### config.mk
export PLATFORM = asap7
export DESIGN_NAME = mmio_bridge
export DESIGN_NICKNAME = d
export VERILOG_FILES = /design/src/rtl/mmio_bridge.sv
export SDC_FILE = /design/constraint.sdc
export NUM_CORES = 1
export LEC_CHECK = 0
export ABC_CLOCK_PERIOD_IN_PS = 740
export BUFFER_PORTS_ARGS = -buffer_cell BUFx2_ASAP7_75t_R
export CAP_MARGIN = 15
export CORE_ASPECT_RATIO = 1.25
export CORE_MARGIN = 1
export CORE_UTILIZATION = 50
export CORNER = WC
export CTS_CLUSTER_SIZE = 12
export DETAILED_ROUTE_END_ITERATION = 12
export PLACE_DENSITY_LB_ADDON = 0.05
export SETUP_SLACK_MARGIN = 30.0
export SLEW_MARGIN = 10
export SYNTH_ARGS = -nofsm -noshare
export SYNTH_HDL_FRONTEND = slang
export SYNTH_SLANG_ARGS = --single-unit
### constraint.sdc
# times in ps, capacitances in fF
create_clock -name clk -period 740 [get_ports clk]
set_input_delay 37 -clock clk [delete_from_list [all_inputs] [get_ports clk]]
set_output_delay 37 -clock clk [all_outputs]
set_load 5 [all_outputs]
### src/rtl/mmio_bridge.sv
// rtl/mmio_bridge.sv - CPU memory port bridge: RAM passthrough plus UART TX FIFO / RX latch registers
module mmio_bridge #(
    parameter int addr_width      = 9,
    parameter int fifo_depth_log2 = 4
) (
    input  logic                  clk,
    input  logic                  reset,
    input  logic [addr_width-1:0] cpu_raddr,
    input  logic [addr_width-1:0] cpu_waddr,
    input  logic                  cpu_write,
    input  logic [7:0]            cpu_wdata,
    output logic [7:0]            cpu_rdata,
    output logic [addr_width-1:0] ram_raddr,
    output logic [addr_width-1:0] ram_waddr,
    output logic                  ram_we,
    output logic [7:0]            ram_wdata,
    input  logic [7:0]            ram_rdata,
    output logic [7:0]            tx_data,
    output logic                  tx_valid,
    input  logic                  tx_ready,
    input  logic [7:0]            rx_data,
    input  logic                  rx_valid
);

    localparam int pw    = fifo_depth_log2;
    localparam int cw    = fifo_depth_log2 + 1;
    localparam int depth = 2 ** fifo_depth_log2;

    localparam logic [pw-1:0] ptr_one    = {{(pw-1){1'b0}}, 1'b1};
    localparam logic [cw-1:0] cnt_one    = {{(cw-1){1'b0}}, 1'b1};
    localparam logic [cw-1:0] full_count = {1'b1, {(cw-1){1'b0}}};

    localparam logic [1:0] off_tx     = 2'd0;
    localparam logic [1:0] off_rx     = 2'd1;
    localparam logic [1:0] off_status = 2'd2;
    localparam logic [1:0] off_count  = 2'd3;

    logic [7:0]    mem_q [depth];
    logic [pw-1:0] wptr_q, wptr_d;
    logic [pw-1:0] rptr_q, rptr_d;
    logic [cw-1:0] count_q, count_d;

    logic [7:0] rx_byte_q, rx_byte_d;
    logic       rx_avail_q, rx_avail_d;
    logic       rx_overrun_q, rx_overrun_d;
    logic       tx_overflow_q, tx_overflow_d;

    logic       rd_io_q;
    logic [7:0] io_byte_q, io_byte_d;

    logic io_w, io_r;
    logic wr_tx, wr_rx_ack, wr_count;
    logic tx_full, tx_empty;
    logic push_ok, push_drop, pop;
    logic rx_take, rx_drop;

    assign io_w = &cpu_waddr[addr_width-1:2];
    assign io_r = &cpu_raddr[addr_width-1:2];

    assign ram_raddr = cpu_raddr;
    assign ram_waddr = cpu_waddr;
    assign ram_wdata = cpu_wdata;
    assign ram_we    = cpu_write & ~io_w;

    assign wr_tx     = cpu_write & io_w & (cpu_waddr[1:0] == off_tx);
    assign wr_rx_ack = cpu_write & io_w & (cpu_waddr[1:0] == off_rx);
    assign wr_count  = cpu_write & io_w & (cpu_waddr[1:0] == off_count);

    // Full is judged before this cycle's pop, so a push into a full FIFO drops even if a pop frees a slot.
    assign tx_full   = (count_q == full_count);
    assign tx_empty  = (count_q == '0);
    assign tx_valid  = ~tx_empty;
    assign tx_data   = mem_q[rptr_q];
    assign pop       = tx_valid & tx_ready;
    assign push_ok   = wr_tx & ~tx_full;
    assign push_drop = wr_tx & tx_full;

    always_comb begin
        wptr_d  = wptr_q;
        rptr_d  = rptr_q;
        count_d = count_q;
        if (push_ok) wptr_d = wptr_q + ptr_one;
        if (pop)     rptr_d = rptr_q + ptr_one;
        case ({push_ok, pop})
            2'b10:   count_d = count_q + cnt_one;
            2'b01:   count_d = count_q - cnt_one;
            default: count_d = count_q;
        endcase
    end

    always_ff @(posedge clk) begin
        if (push_ok) mem_q[wptr_q] <= cpu_wdata;
    end

    // An ack in the same cycle as a new byte frees the latch for it, so that byte is not an overrun.
    assign rx_take = rx_valid & (~rx_avail_q | wr_rx_ack);
    assign rx_drop = rx_valid & rx_avail_q & ~wr_rx_ack;

    always_comb begin
        rx_byte_d  = rx_byte_q;
        rx_avail_d = rx_avail_q;
        if (rx_take) begin
            rx_byte_d  = rx_data;
            rx_avail_d = 1'b1;
        end else if (wr_rx_ack) begin
            rx_avail_d = 1'b0;
        end
        rx_overrun_d  = (rx_overrun_q & ~wr_count) | rx_drop;
        tx_overflow_d = (tx_overflow_q & ~wr_count) | push_drop;
    end

    always_comb begin
        io_byte_d = 8'h00;
        case (cpu_raddr[1:0])
            off_tx:     io_byte_d = 8'h00;
            off_rx:     io_byte_d = rx_byte_q;
            off_status: io_byte_d = {3'b000, tx_overflow_q, rx_overrun_q, rx_avail_q, tx_empty, tx_full};
            off_count:  io_byte_d = {{(8-cw){1'b0}}, count_q};
            default:    io_byte_d = 8'h00;
        endcase
    end

    always_ff @(posedge clk) begin
        if (reset) begin
            wptr_q        <= '0;
            rptr_q        <= '0;
            count_q       <= '0;
            rx_byte_q     <= 8'h00;
            rx_avail_q    <= 1'b0;
            rx_overrun_q  <= 1'b0;
            tx_overflow_q <= 1'b0;
            rd_io_q       <= 1'b0;
            io_byte_q     <= 8'h00;
        end else begin
            wptr_q        <= wptr_d;
            rptr_q        <= rptr_d;
            count_q       <= count_d;
            rx_byte_q     <= rx_byte_d;
            rx_avail_q    <= rx_avail_d;
            rx_overrun_q  <= rx_overrun_d;
            tx_overflow_q <= tx_overflow_d;
            rd_io_q       <= io_r;
            io_byte_q     <= io_byte_d;
        end
    end

    assign cpu_rdata = rd_io_q ? io_byte_q : ram_rdata;

endmodule
### asap7_excerpts/config.mk
# Some lines of asap7/config.mk
# A value set with ?= is a default, which the design's own settings replace.
export DONT_USE_CELLS          = *x1p*_ASAP7* *xp*_ASAP7*
export DONT_USE_CELLS          += SDF* ICG*
export IO_PLACER_H             ?= M4
export IO_PLACER_V             ?= M5
export PLACE_DENSITY ?= 0.60
export MIN_ROUTING_LAYER       ?= M2
export MIN_CLK_ROUTING_LAYER   ?= M4
export MAX_ROUTING_LAYER       ?= M7
### asap7_excerpts/tech.lef
# Some lines of asap7/lef/asap7_tech_1x_201209.lef
LAYER M1
  TYPE ROUTING ;
  DIRECTION VERTICAL ;
  PITCH 0.036 ;
  WIDTH 0.018 ;
END M1
LAYER M2
  TYPE ROUTING ;
  DIRECTION HORIZONTAL ;
  WIDTH 0.018 ;
  PITCH 0.045 0.036 ;
END M2
LAYER M3
  TYPE ROUTING ;
  DIRECTION VERTICAL ;
  PITCH 0.036 ;
  WIDTH 0.018 ;
END M3
LAYER M4
  TYPE ROUTING ;
  DIRECTION HORIZONTAL ;
  PITCH 0.048 ;
  WIDTH 0.024 ;
END M4
LAYER M5
  TYPE ROUTING ;
  DIRECTION VERTICAL ;
  PITCH 0.048 ;
  WIDTH 0.024 ;
END M5
LAYER M6
  TYPE ROUTING ;
  DIRECTION HORIZONTAL ;
  PITCH 0.064 ;
  WIDTH 0.032 ;
END M6
LAYER M7
  TYPE ROUTING ;
  DIRECTION VERTICAL ;
  PITCH 0.064 ;
  WIDTH 0.032 ;
  TYPE ROUTING ;
  DIRECTION VERTICAL ;
END M7
# Some lines of asap7/lef/asap7sc7p5t_28_R_1x_220121a.lef
SITE asap7sc7p5t
  CLASS CORE ;
  SIZE 0.054 BY 0.270 ;
END asap7sc7p5t
### asap7_excerpts/setRC.tcl
# Some lines of asap7/setRC.tcl
# Resistance in kohm and capacitance in fF, per um of wire. Final timing uses extracted values instead.
set_layer_rc -layer M2 -resistance 4.62311E-02 -capacitance 1.84542E-01
set_layer_rc -layer M3 -resistance 3.63251E-02 -capacitance 1.53955E-01
set_layer_rc -layer M4 -resistance 2.03083E-02 -capacitance 1.89434E-01
set_layer_rc -layer M5 -resistance 1.93005E-02 -capacitance 1.71593E-01
set_layer_rc -layer M6 -resistance 1.18619E-02 -capacitance 1.76146E-01
set_layer_rc -layer M7 -resistance 1.25311E-02 -capacitance 1.47030E-01
set_wire_rc -signal -resistance 3.23151E-02 -capacitance 1.73323E-01
set_wire_rc -clock -resistance 5.13971E-02 -capacitance 1.44549E-01
### asap7_excerpts/cells.lib
/* Excerpt of the cell library that the flow read, with its values unchanged. It holds, for a
   selection of cell families, the type with the most instances after synthesis. Some cells of the
   worst setup path after layout are included. Delay tables are given for some arcs of that path,
   cut to the rows and columns near its slews and loads. Where several tables fit an arc's edges,
   the slowest sets its delay; tables that set no delay on this path are left out. All files have
   the units and conditions of the first. Other cells, attributes and tables are omitted. */
/* asap7/lib/NLDM/asap7sc7p5t_INVBUF_RVT_SS_nldm_220122.lib.gz */
library (asap7sc7p5t_INVBUF_RVT_SS_nldm_211120) {
  delay_model : table_lookup;
  capacitive_load_unit (1,ff);
  leakage_power_unit : "1pW";
  time_unit : "1ps";
  voltage_unit : "1V";
  nom_temperature : 100;
  nom_voltage : 0.63;
  operating_conditions (PVT_0P63V_100C) {
    process : 1;
    temperature : 100;
    voltage : 0.63;
  }
  lu_table_template (delay_template_7x7_x1) {
    variable_1 : input_net_transition;
    variable_2 : total_output_net_capacitance;
  }
  cell (BUFx2_ASAP7_75t_R) {
    area : 0.0729;
    pin (Y) {
      direction : output;
      function : "A";
      max_capacitance : 92.16;
      timing () {
        related_pin : "A";
        timing_sense : positive_unate;
        timing_type : combinational;
        cell_fall (delay_template_7x7_x1) {
          index_1 ("10, 20, 40, 80");
          index_2 ("1.44, 2.88, 5.76");
          values ( \
            "29.3422, 33.9744, 41.8852", \
            "32.9584, 37.607, 45.5072", \
            "39.9892, 44.6455, 52.5143", \
            "51.0861, 56.051, 64.2226" \
          );
        }
      }
    }
    pin (A) {
      direction : input;
      capacitance : 0.5065;
      rise_capacitance : 0.5065;
      fall_capacitance : 0.506375;
    }
  }
  cell (INVx1_ASAP7_75t_R) {
    area : 0.04374;
    leakage_power () {
      value : 707.158;
    }
    pin (Y) {
      direction : output;
      function : "!A";
      max_capacitance : 46.08;
    }
    pin (A) {
      direction : input;
      capacitance : 0.578766;
      rise_capacitance : 0.578766;
      fall_capacitance : 0.578112;
    }
  }
}
/* asap7/lib/NLDM/asap7sc7p5t_OA_RVT_SS_nldm_211120.lib.gz */
library (asap7sc7p5t_OA_RVT_SS_nldm_211120) {
  lu_table_template (delay_template_7x7_x1) {
    variable_1 : input_net_transition;
    variable_2 : total_output_net_capacitance;
  }
  cell (OA211x2_ASAP7_75t_R) {
    area : 0.11664;
    pin (Y) {
      direction : output;
      function : "(A1 * B * C) + (A2 * B * C)";
      max_capacitance : 92.16;
      timing () {
        related_pin : "C";
        timing_sense : positive_unate;
        timing_type : combinational;
        when : "(A1 * A2 * B)";
        cell_fall (delay_template_7x7_x1) {
          index_1 ("20, 40");
          index_2 ("1.44, 2.88, 5.76");
          values ( \
            "60.2558, 66.5479, 76.3532", \
            "67.6786, 73.9354, 83.786" \
          );
        }
      }
    }
    pin (A1) {
      direction : input;
      capacitance : 0.452518;
      rise_capacitance : 0.450054;
      fall_capacitance : 0.452518;
    }
    pin (A2) {
      direction : input;
      capacitance : 0.481403;
      rise_capacitance : 0.481403;
      fall_capacitance : 0.480953;
    }
    pin (B) {
      direction : input;
      capacitance : 0.364942;
      rise_capacitance : 0.364942;
      fall_capacitance : 0.359935;
    }
    pin (C) {
      direction : input;
      capacitance : 0.375156;
      rise_capacitance : 0.375156;
      fall_capacitance : 0.368269;
    }
  }
  cell (OA21x2_ASAP7_75t_R) {
    area : 0.10206;
    leakage_power () {
      value : 2495.68;
    }
    pin (Y) {
      direction : output;
      function : "(A1 * B) + (A2 * B)";
      max_capacitance : 92.16;
    }
    pin (A1) {
      direction : input;
      capacitance : 0.513005;
      rise_capacitance : 0.508331;
      fall_capacitance : 0.513005;
    }
    pin (A2) {
      direction : input;
      capacitance : 0.542924;
      rise_capacitance : 0.542924;
      fall_capacitance : 0.542145;
    }
    pin (B) {
      direction : input;
      capacitance : 0.531608;
      rise_capacitance : 0.531608;
      fall_capacitance : 0.525547;
    }
  }
}
/* asap7/lib/NLDM/asap7sc7p5t_SEQ_RVT_SS_nldm_220123.lib */
library (asap7sc7p5t_SEQ_RVT_SS_nldm_220123) {
  lu_table_template (delay_template_7x7) {
    variable_1 : input_net_transition;
    variable_2 : total_output_net_capacitance;
  }
  cell (DFFHQNx1_ASAP7_75t_R) {
    area : 0.2916;
    leakage_power () {
      value : 3148.24;
    }
    pin (QN) {
      direction : output;
      function : "IQN";
      max_capacitance : 46.08;
    }
    pin (CLK) {
      direction : input;
      capacitance : 0.446638;
      rise_capacitance : 0.446567;
      fall_capacitance : 0.446638;
    }
    pin (D) {
      direction : input;
      capacitance : 0.524726;
      rise_capacitance : 0.524726;
      fall_capacitance : 0.518657;
    }
    ff (IQN,IQNN) {
      clocked_on : "CLK";
      next_state : "!D";
    }
  }
  cell (DFFHQNx3_ASAP7_75t_R) {
    area : 0.32076;
    pin (QN) {
      direction : output;
      function : "IQN";
      max_capacitance : 92.16;
      timing () {
        related_pin : "CLK";
        timing_sense : non_unate;
        timing_type : rising_edge;
        cell_rise (delay_template_7x7) {
          index_1 ("20, 40");
          index_2 ("11.52, 23.04, 46.08");
          values ( \
            "129.099, 158.621, 210.676", \
            "135.908, 165.425, 217.479" \
          );
        }
      }
    }
    pin (CLK) {
      direction : input;
      capacitance : 0.447474;
      rise_capacitance : 0.447474;
      fall_capacitance : 0.446853;
    }
    pin (D) {
      direction : input;
      capacitance : 0.52504;
      rise_capacitance : 0.52504;
      fall_capacitance : 0.518945;
    }
    ff (IQN,IQNN) {
      clocked_on : "CLK";
      next_state : "!D";
    }
  }
}
/* asap7/lib/NLDM/asap7sc7p5t_SIMPLE_RVT_SS_nldm_211120.lib.gz */
library (asap7sc7p5t_SIMPLE_RVT_SS_nldm_211120) {
  lu_table_template (delay_template_7x7_x1) {
    variable_1 : input_net_transition;
    variable_2 : total_output_net_capacitance;
  }
  cell (NAND2x1_ASAP7_75t_R) {
    area : 0.08748;
    leakage_power () {
      value : 1019.9;
    }
    pin (Y) {
      direction : output;
      function : "(!A) + (!B)";
      max_capacitance : 46.08;
      timing () {
        related_pin : "B";
        timing_sense : negative_unate;
        timing_type : combinational;
        cell_fall (delay_template_7x7_x1) {
          index_1 ("40, 80, 160, 320");
          index_2 ("0.72, 1.44");
          values ( \
            "17.6222, 22.6604", \
            "22.5577, 29.4689", \
            "28.3729, 38.0318", \
            "34.65, 47.8183" \
          );
        }
      }
    }
    pin (A) {
      direction : input;
      capacitance : 0.924899;
      rise_capacitance : 0.924899;
      fall_capacitance : 0.89242;
    }
    pin (B) {
      direction : input;
      capacitance : 0.924444;
      rise_capacitance : 0.924352;
      fall_capacitance : 0.924444;
    }
  }
  cell (OR3x1_ASAP7_75t_R) {
    area : 0.08748;
    pin (Y) {
      direction : output;
      function : "(A) + (B) + (C)";
      max_capacitance : 46.08;
      timing () {
        related_pin : "C";
        timing_sense : positive_unate;
        timing_type : combinational;
        cell_fall (delay_template_7x7_x1) {
          index_1 ("20, 40");
          index_2 ("0.72, 1.44, 2.88");
          values ( \
            "46.2898, 51.8108, 60.8392", \
            "49.9615, 55.4759, 64.4735" \
          );
        }
      }
    }
    pin (A) {
      direction : input;
      capacitance : 0.549179;
      rise_capacitance : 0.549179;
      fall_capacitance : 0.548439;
    }
    pin (B) {
      direction : input;
      capacitance : 0.510903;
      rise_capacitance : 0.504309;
      fall_capacitance : 0.510903;
    }
    pin (C) {
      direction : input;
      capacitance : 0.511424;
      rise_capacitance : 0.50249;
      fall_capacitance : 0.511424;
    }
  }
}
* The excerpt's cells in the synthesized netlist *
cells by type
  library cell      number  total area (um2)
  NAND2x1           201     17.583
  DFFHQNx1          165     48.114
  OA21x2            145     14.799
  INVx1             83      3.630
  OA211x2           73      8.515
  BUFx2             73      5.322
  OR3x1             32      2.799
  other types (25)  186     20.164
  total             958     120.927

* Slew, load and delay along the final worst setup path *
With extracted wires. A load is pins plus wire; the timer also models wire resistance, so a delay can differ from the table's value at that load.

start of the path
  path kind = register to output
  launch clock arrival = 123.3 ps

arcs
  library cell  pins     edges       wire delay to the input (ps)  input transition (ps)  load (fF)  cell delay (ps)  arrival at the output (ps)
  DFFHQNx3      CLK->QN  rise->rise  0.0                           23.8                   27.23      165.6            288.9
  BUFx6f        A->Y     rise->rise  5.4                           166.8                  38.62      87.8             382.1
  NAND2x1       B->Y     rise->fall  20.5                          125.5                  0.45       22.7             425.3
  OA211x2       C->Y     fall->fall  0.0                           29.4                   0.57       60.0             485.3
  OR3x1         C->Y     fall->fall  0.0                           24.1                   0.59       46.0             531.3
  AND3x1        C->Y     fall->fall  0.0                           19.0                   0.59       26.5             557.8
  AO21x1        B->Y     fall->fall  0.0                           13.9                   1.03       35.4             593.3
  BUFx2         A->Y     fall->fall  0.1                           20.6                   5.22       43.9             637.3

at the end point
  data arrival time = 637.8 ps
  required time = 703.0 ps
  setup slack = 65.2 ps

==> out/results.tsv <==
stage	metric	value	unit
timing	Final Cycle Share	91.2	%
placed_design	RD Place Congestion	0.580	
synth	Yosys cell types	32	
worst_setup_path	slowest stage cell, crit path	DFFHQNx3	
routing	total iterations of the first detailed-routing run	3	
timing	Fin. Hold Viols	0	
timing	Setup WS post-layout	65.2	ps
status	outcome	complete, no violations	
routing	DRT antenna net count	0	
timing	clk_skew	8.23	ps
clock_tree	CTS tree	done	
timing	final setup fails	0	
synth	syn avg cell area	0.126	µm²
clock_tree	Clk Latency, worst-skew pair	125	ps
global_route	largest net degree at the start of global routing	49	
timing	Hold Slack	8.06	ps
floorplanning	io pins	91	
worst_setup_path	crit-path max FO	46	
routing	initial DRC count	221	
timing	Worst slew margin	18.9	%
floorplanning	chip height	19.4	µm
clock_tree	CTS H-Tree Depth	4	
clock_tree	clk sink count	165	
global_route	global-route wire length before repair	3.69	mm
routing	Avg WL per Cell	2.01	µm
placed_design	Detail Placement HPWL	1.56	mm
worst_setup_path	Worst setup SP type	flop	
clock_tree	clk slew on worst S/H paths	28	ps
synth	Synth area leader	DFFHQNx1	
clock_tree	CTS max path bufs	2	
synth	top post-synthesis cells by area	DFFHQNx1, NAND2x1, OA21x2	
routing	Vias/cell	7.04	
routing	Residual DRC	0	
clock_tree	CTS root buffer	BUFx4	
clock_tree	TritonCTS buffer count	17	
synth	Syn Nets	1007	
clock_tree	Resize count post-CTS	0	
timing	fmax	1.48	GHz
synth	post-synthesis cell count	958	
power_and_ir_drop	Worst IR Drop VDD	1.54	mV
cells_and_area	Antenna Cells	0	
synth	Yosys warning total	1	
worst_setup_path	CP Data Arrival Time	638	ps
synth	Synth top area share	39.8	%
timing	Slew Limit Fails	0	
run	max-cap violations	0	
cells_and_area	share of cells above drive strength 1	41.7	%
cells_and_area	fill count	1274	
global_route	number of global-route vias before repair	7815	
placed_design	Post-Place Cell Area	121	µm²
cells_and_area	Finished Cell Area	131	µm²
worst_setup_path	CP Capture Type	output pin	
timing	Final Critical Period	675	ps
power_and_ir_drop	PD cells	4410	nW/µm²
floorplanning	Initial Util	50.4	%
floorplanning	full die area	308	µm²
worst_setup_path	CP cell instances	BUFx6f -> NAND2x1 -> OA211x2 -> OR3x1 -> AND3x1 -> AO21x1 -> BUFx2	
worst_setup_path	WP data required	703	ps
synth	Yosys reg bits	165	
worst_hold_path	type of the tightest min-delay check	input pin to flop	
cells_and_area	post-layout util	54.5	%
synth	Syn Std Cell Area	121	µm²
timing	RSZ-0062 raised after global routing	no	
global_route	GRT Total Usage	9.29	%
placed_design	buffers added on ports	90	
timing	Worst Tran Pin Value	260	ps
cells_and_area	P&R area growth vs syn	7.99	%
power_and_ir_drop	P_leak	1720	nW
cells_and_area	Final #Nets	1054	
placed_design	pre-CTS worst setup slack	167	ps
worst_setup_path	Critical Path Max Stage Delay	166	ps
synth	sequential cell area fraction in the yosys report	39.8	%
floorplanning	FP Rows	64	
routing	via count	8071	
worst_setup_path	WS Path Type	flop to output pin	
global_route	grt total ovfl	0	
timing	Setup TNS	0	ps
floorplanning	Chip Width	15.9	µm
routing	DRT Wirelength	2.31	mm
floorplanning	Core ar.	240	µm²
## worst paths after layout
| check | from | endpoint | slack [ps] | cells past startpoint |
|---|---|---|---|---|
| worst min register to register | rx_byte_q[5]$_SDFFE_PP0P_ | io_byte_q[5]$_SDFF_PP0_ | 80 | 1 |
| worst max register to register | count_q[0]$_SDFFE_PP0P_ | count_q[3]$_SDFFE_PP0P_ | 134 | 10 |
| worst min-delay path | cpu_wdata[4] | mem_q[10][4]$_DFFE_PP_ | 8 | 3 |
| worst max-delay path | flop | tx_data[0] | 65 | 7 |
## cell families (layout without fill, tap and decap cells)
kind of cell	Yosys count	after routing	share of synthesized area [%]
and+or+nand+nor	317	317	23.6
AOI/OAI and AO/OA	274	274	23.8
buffers and inverters	196	256	12.0
DFF	165	165	39.8
xor gates and xnor gates	4	4	0.531
adders and majority gates	2	2	0.338
## power breakdown
group          internal [mW]  total (mW)  switching [mW]
logic                 0.0698       0.149          0.0784
registers              0.220       0.234          0.0137
clock network          0.109       0.192          0.0827
total                  0.399       0.575           0.175
## critical path, delay by kind of cell (launching register included)
family | cells | cell delay [ps]
compound gates | 2 | 95
simple gates | 3 | 95
buf+inv | 2 | 132
flops | 1 | 166
## flip-flops by register name (all words and copies together) (netlist names), named ones only
register and count:
mem_q 128, io_byte_q 8, rx_byte_q 8, count_q 5, rptr_q 4, wptr_q 4
rd_io_q 1, rx_avail_q 1, rx_overrun_q 1, tx_overflow_q 1
## timing repair
action                                 CTS  global route
endpoints found under the hold margin  148             1
setup buffers                            0             0
hold buffers                            41             1
## layout by cell type, fill, tap and decap left out, types with 4 or more instances in the layout
cell	count
NAND2x1	201
OA211x2	73
AO21x1	38
BUFx2	135
INVx1	82
OA21x2	145
OR4x1	14
INVx3	4
BUFx10	17
OR3x1	32
DFFHQNx1	163
AND2x2	7
AND4x1	5
NOR2x1	22
AND3x1	16
OAI21x1	13
OR2x2	10
## synth_stat cells
| cell type | n |
|---|---|
| NAND2x1 | 201 |
| BUFx2 | 73 |
| XNOR2x2 | 3 |
| BUFx6f | 10 |
| XOR2x2 | 1 |
| OR3x1 | 32 |
| OA211x2 | 73 |
| BUFx3 | 18 |
| AOI21x1 | 3 |
| OR2x2 | 10 |
| BUFx4f | 3 |
| INVx2 | 1 |
| NOR2x2 | 1 |
| NAND3x1 | 1 |
| AND4x2 | 3 |
| AND5x2 | 1 |
| OR4x1 | 14 |
| NOR2x1 | 22 |
| OR4x2 | 3 |
| BUFx12f | 8 |
| OA21x2 | 145 |
| OAI21x1 | 13 |
| AND2x2 | 7 |
| AND5x1 | 1 |
| DFFHQNx1 | 165 |
| AND4x1 | 5 |
| AO32x1 | 1 |
| FAx1 | 2 |
| AO21x1 | 38 |
| INVx1 | 83 |
| AND3x1 | 16 |
| AO21x2 | 1 |
## per-stage QoR
step / cells / power (mW)
after floorplan: 958 / 0.370
after global placement: 1069 / 0.385
after detailed placement: 1069 / 0.387
after CTS: 1142 / 0.577
after global routing: 1146 / 0.592
final: 1146 / 0.575
## metal layers
metal  wire length (µm)  global-route usage [%]
M2                  903                    20.8
M3                 1180                    19.1
M4                  155                    2.49
M5                   71                    2.77
M6                    0                       0
M7                    0                       0
## layout make-up
cell class / instances / area [µm²] / area share (%)
well taps: 128 / 3.73 / 2.86
clock buffers: 22 / 4.64 / 3.55
inverters: 84 / 3.70 / 2.84
multi-input cells: 597 / 58.3 / 44.7
flip-flops and latches: 165 / 48.2 / 36.9
repair buffers: 140 / 10.5 / 8.02
clock inverters: 10 / 1.57 / 1.21
No activity file was read; power rests on OpenSTA's default activity.
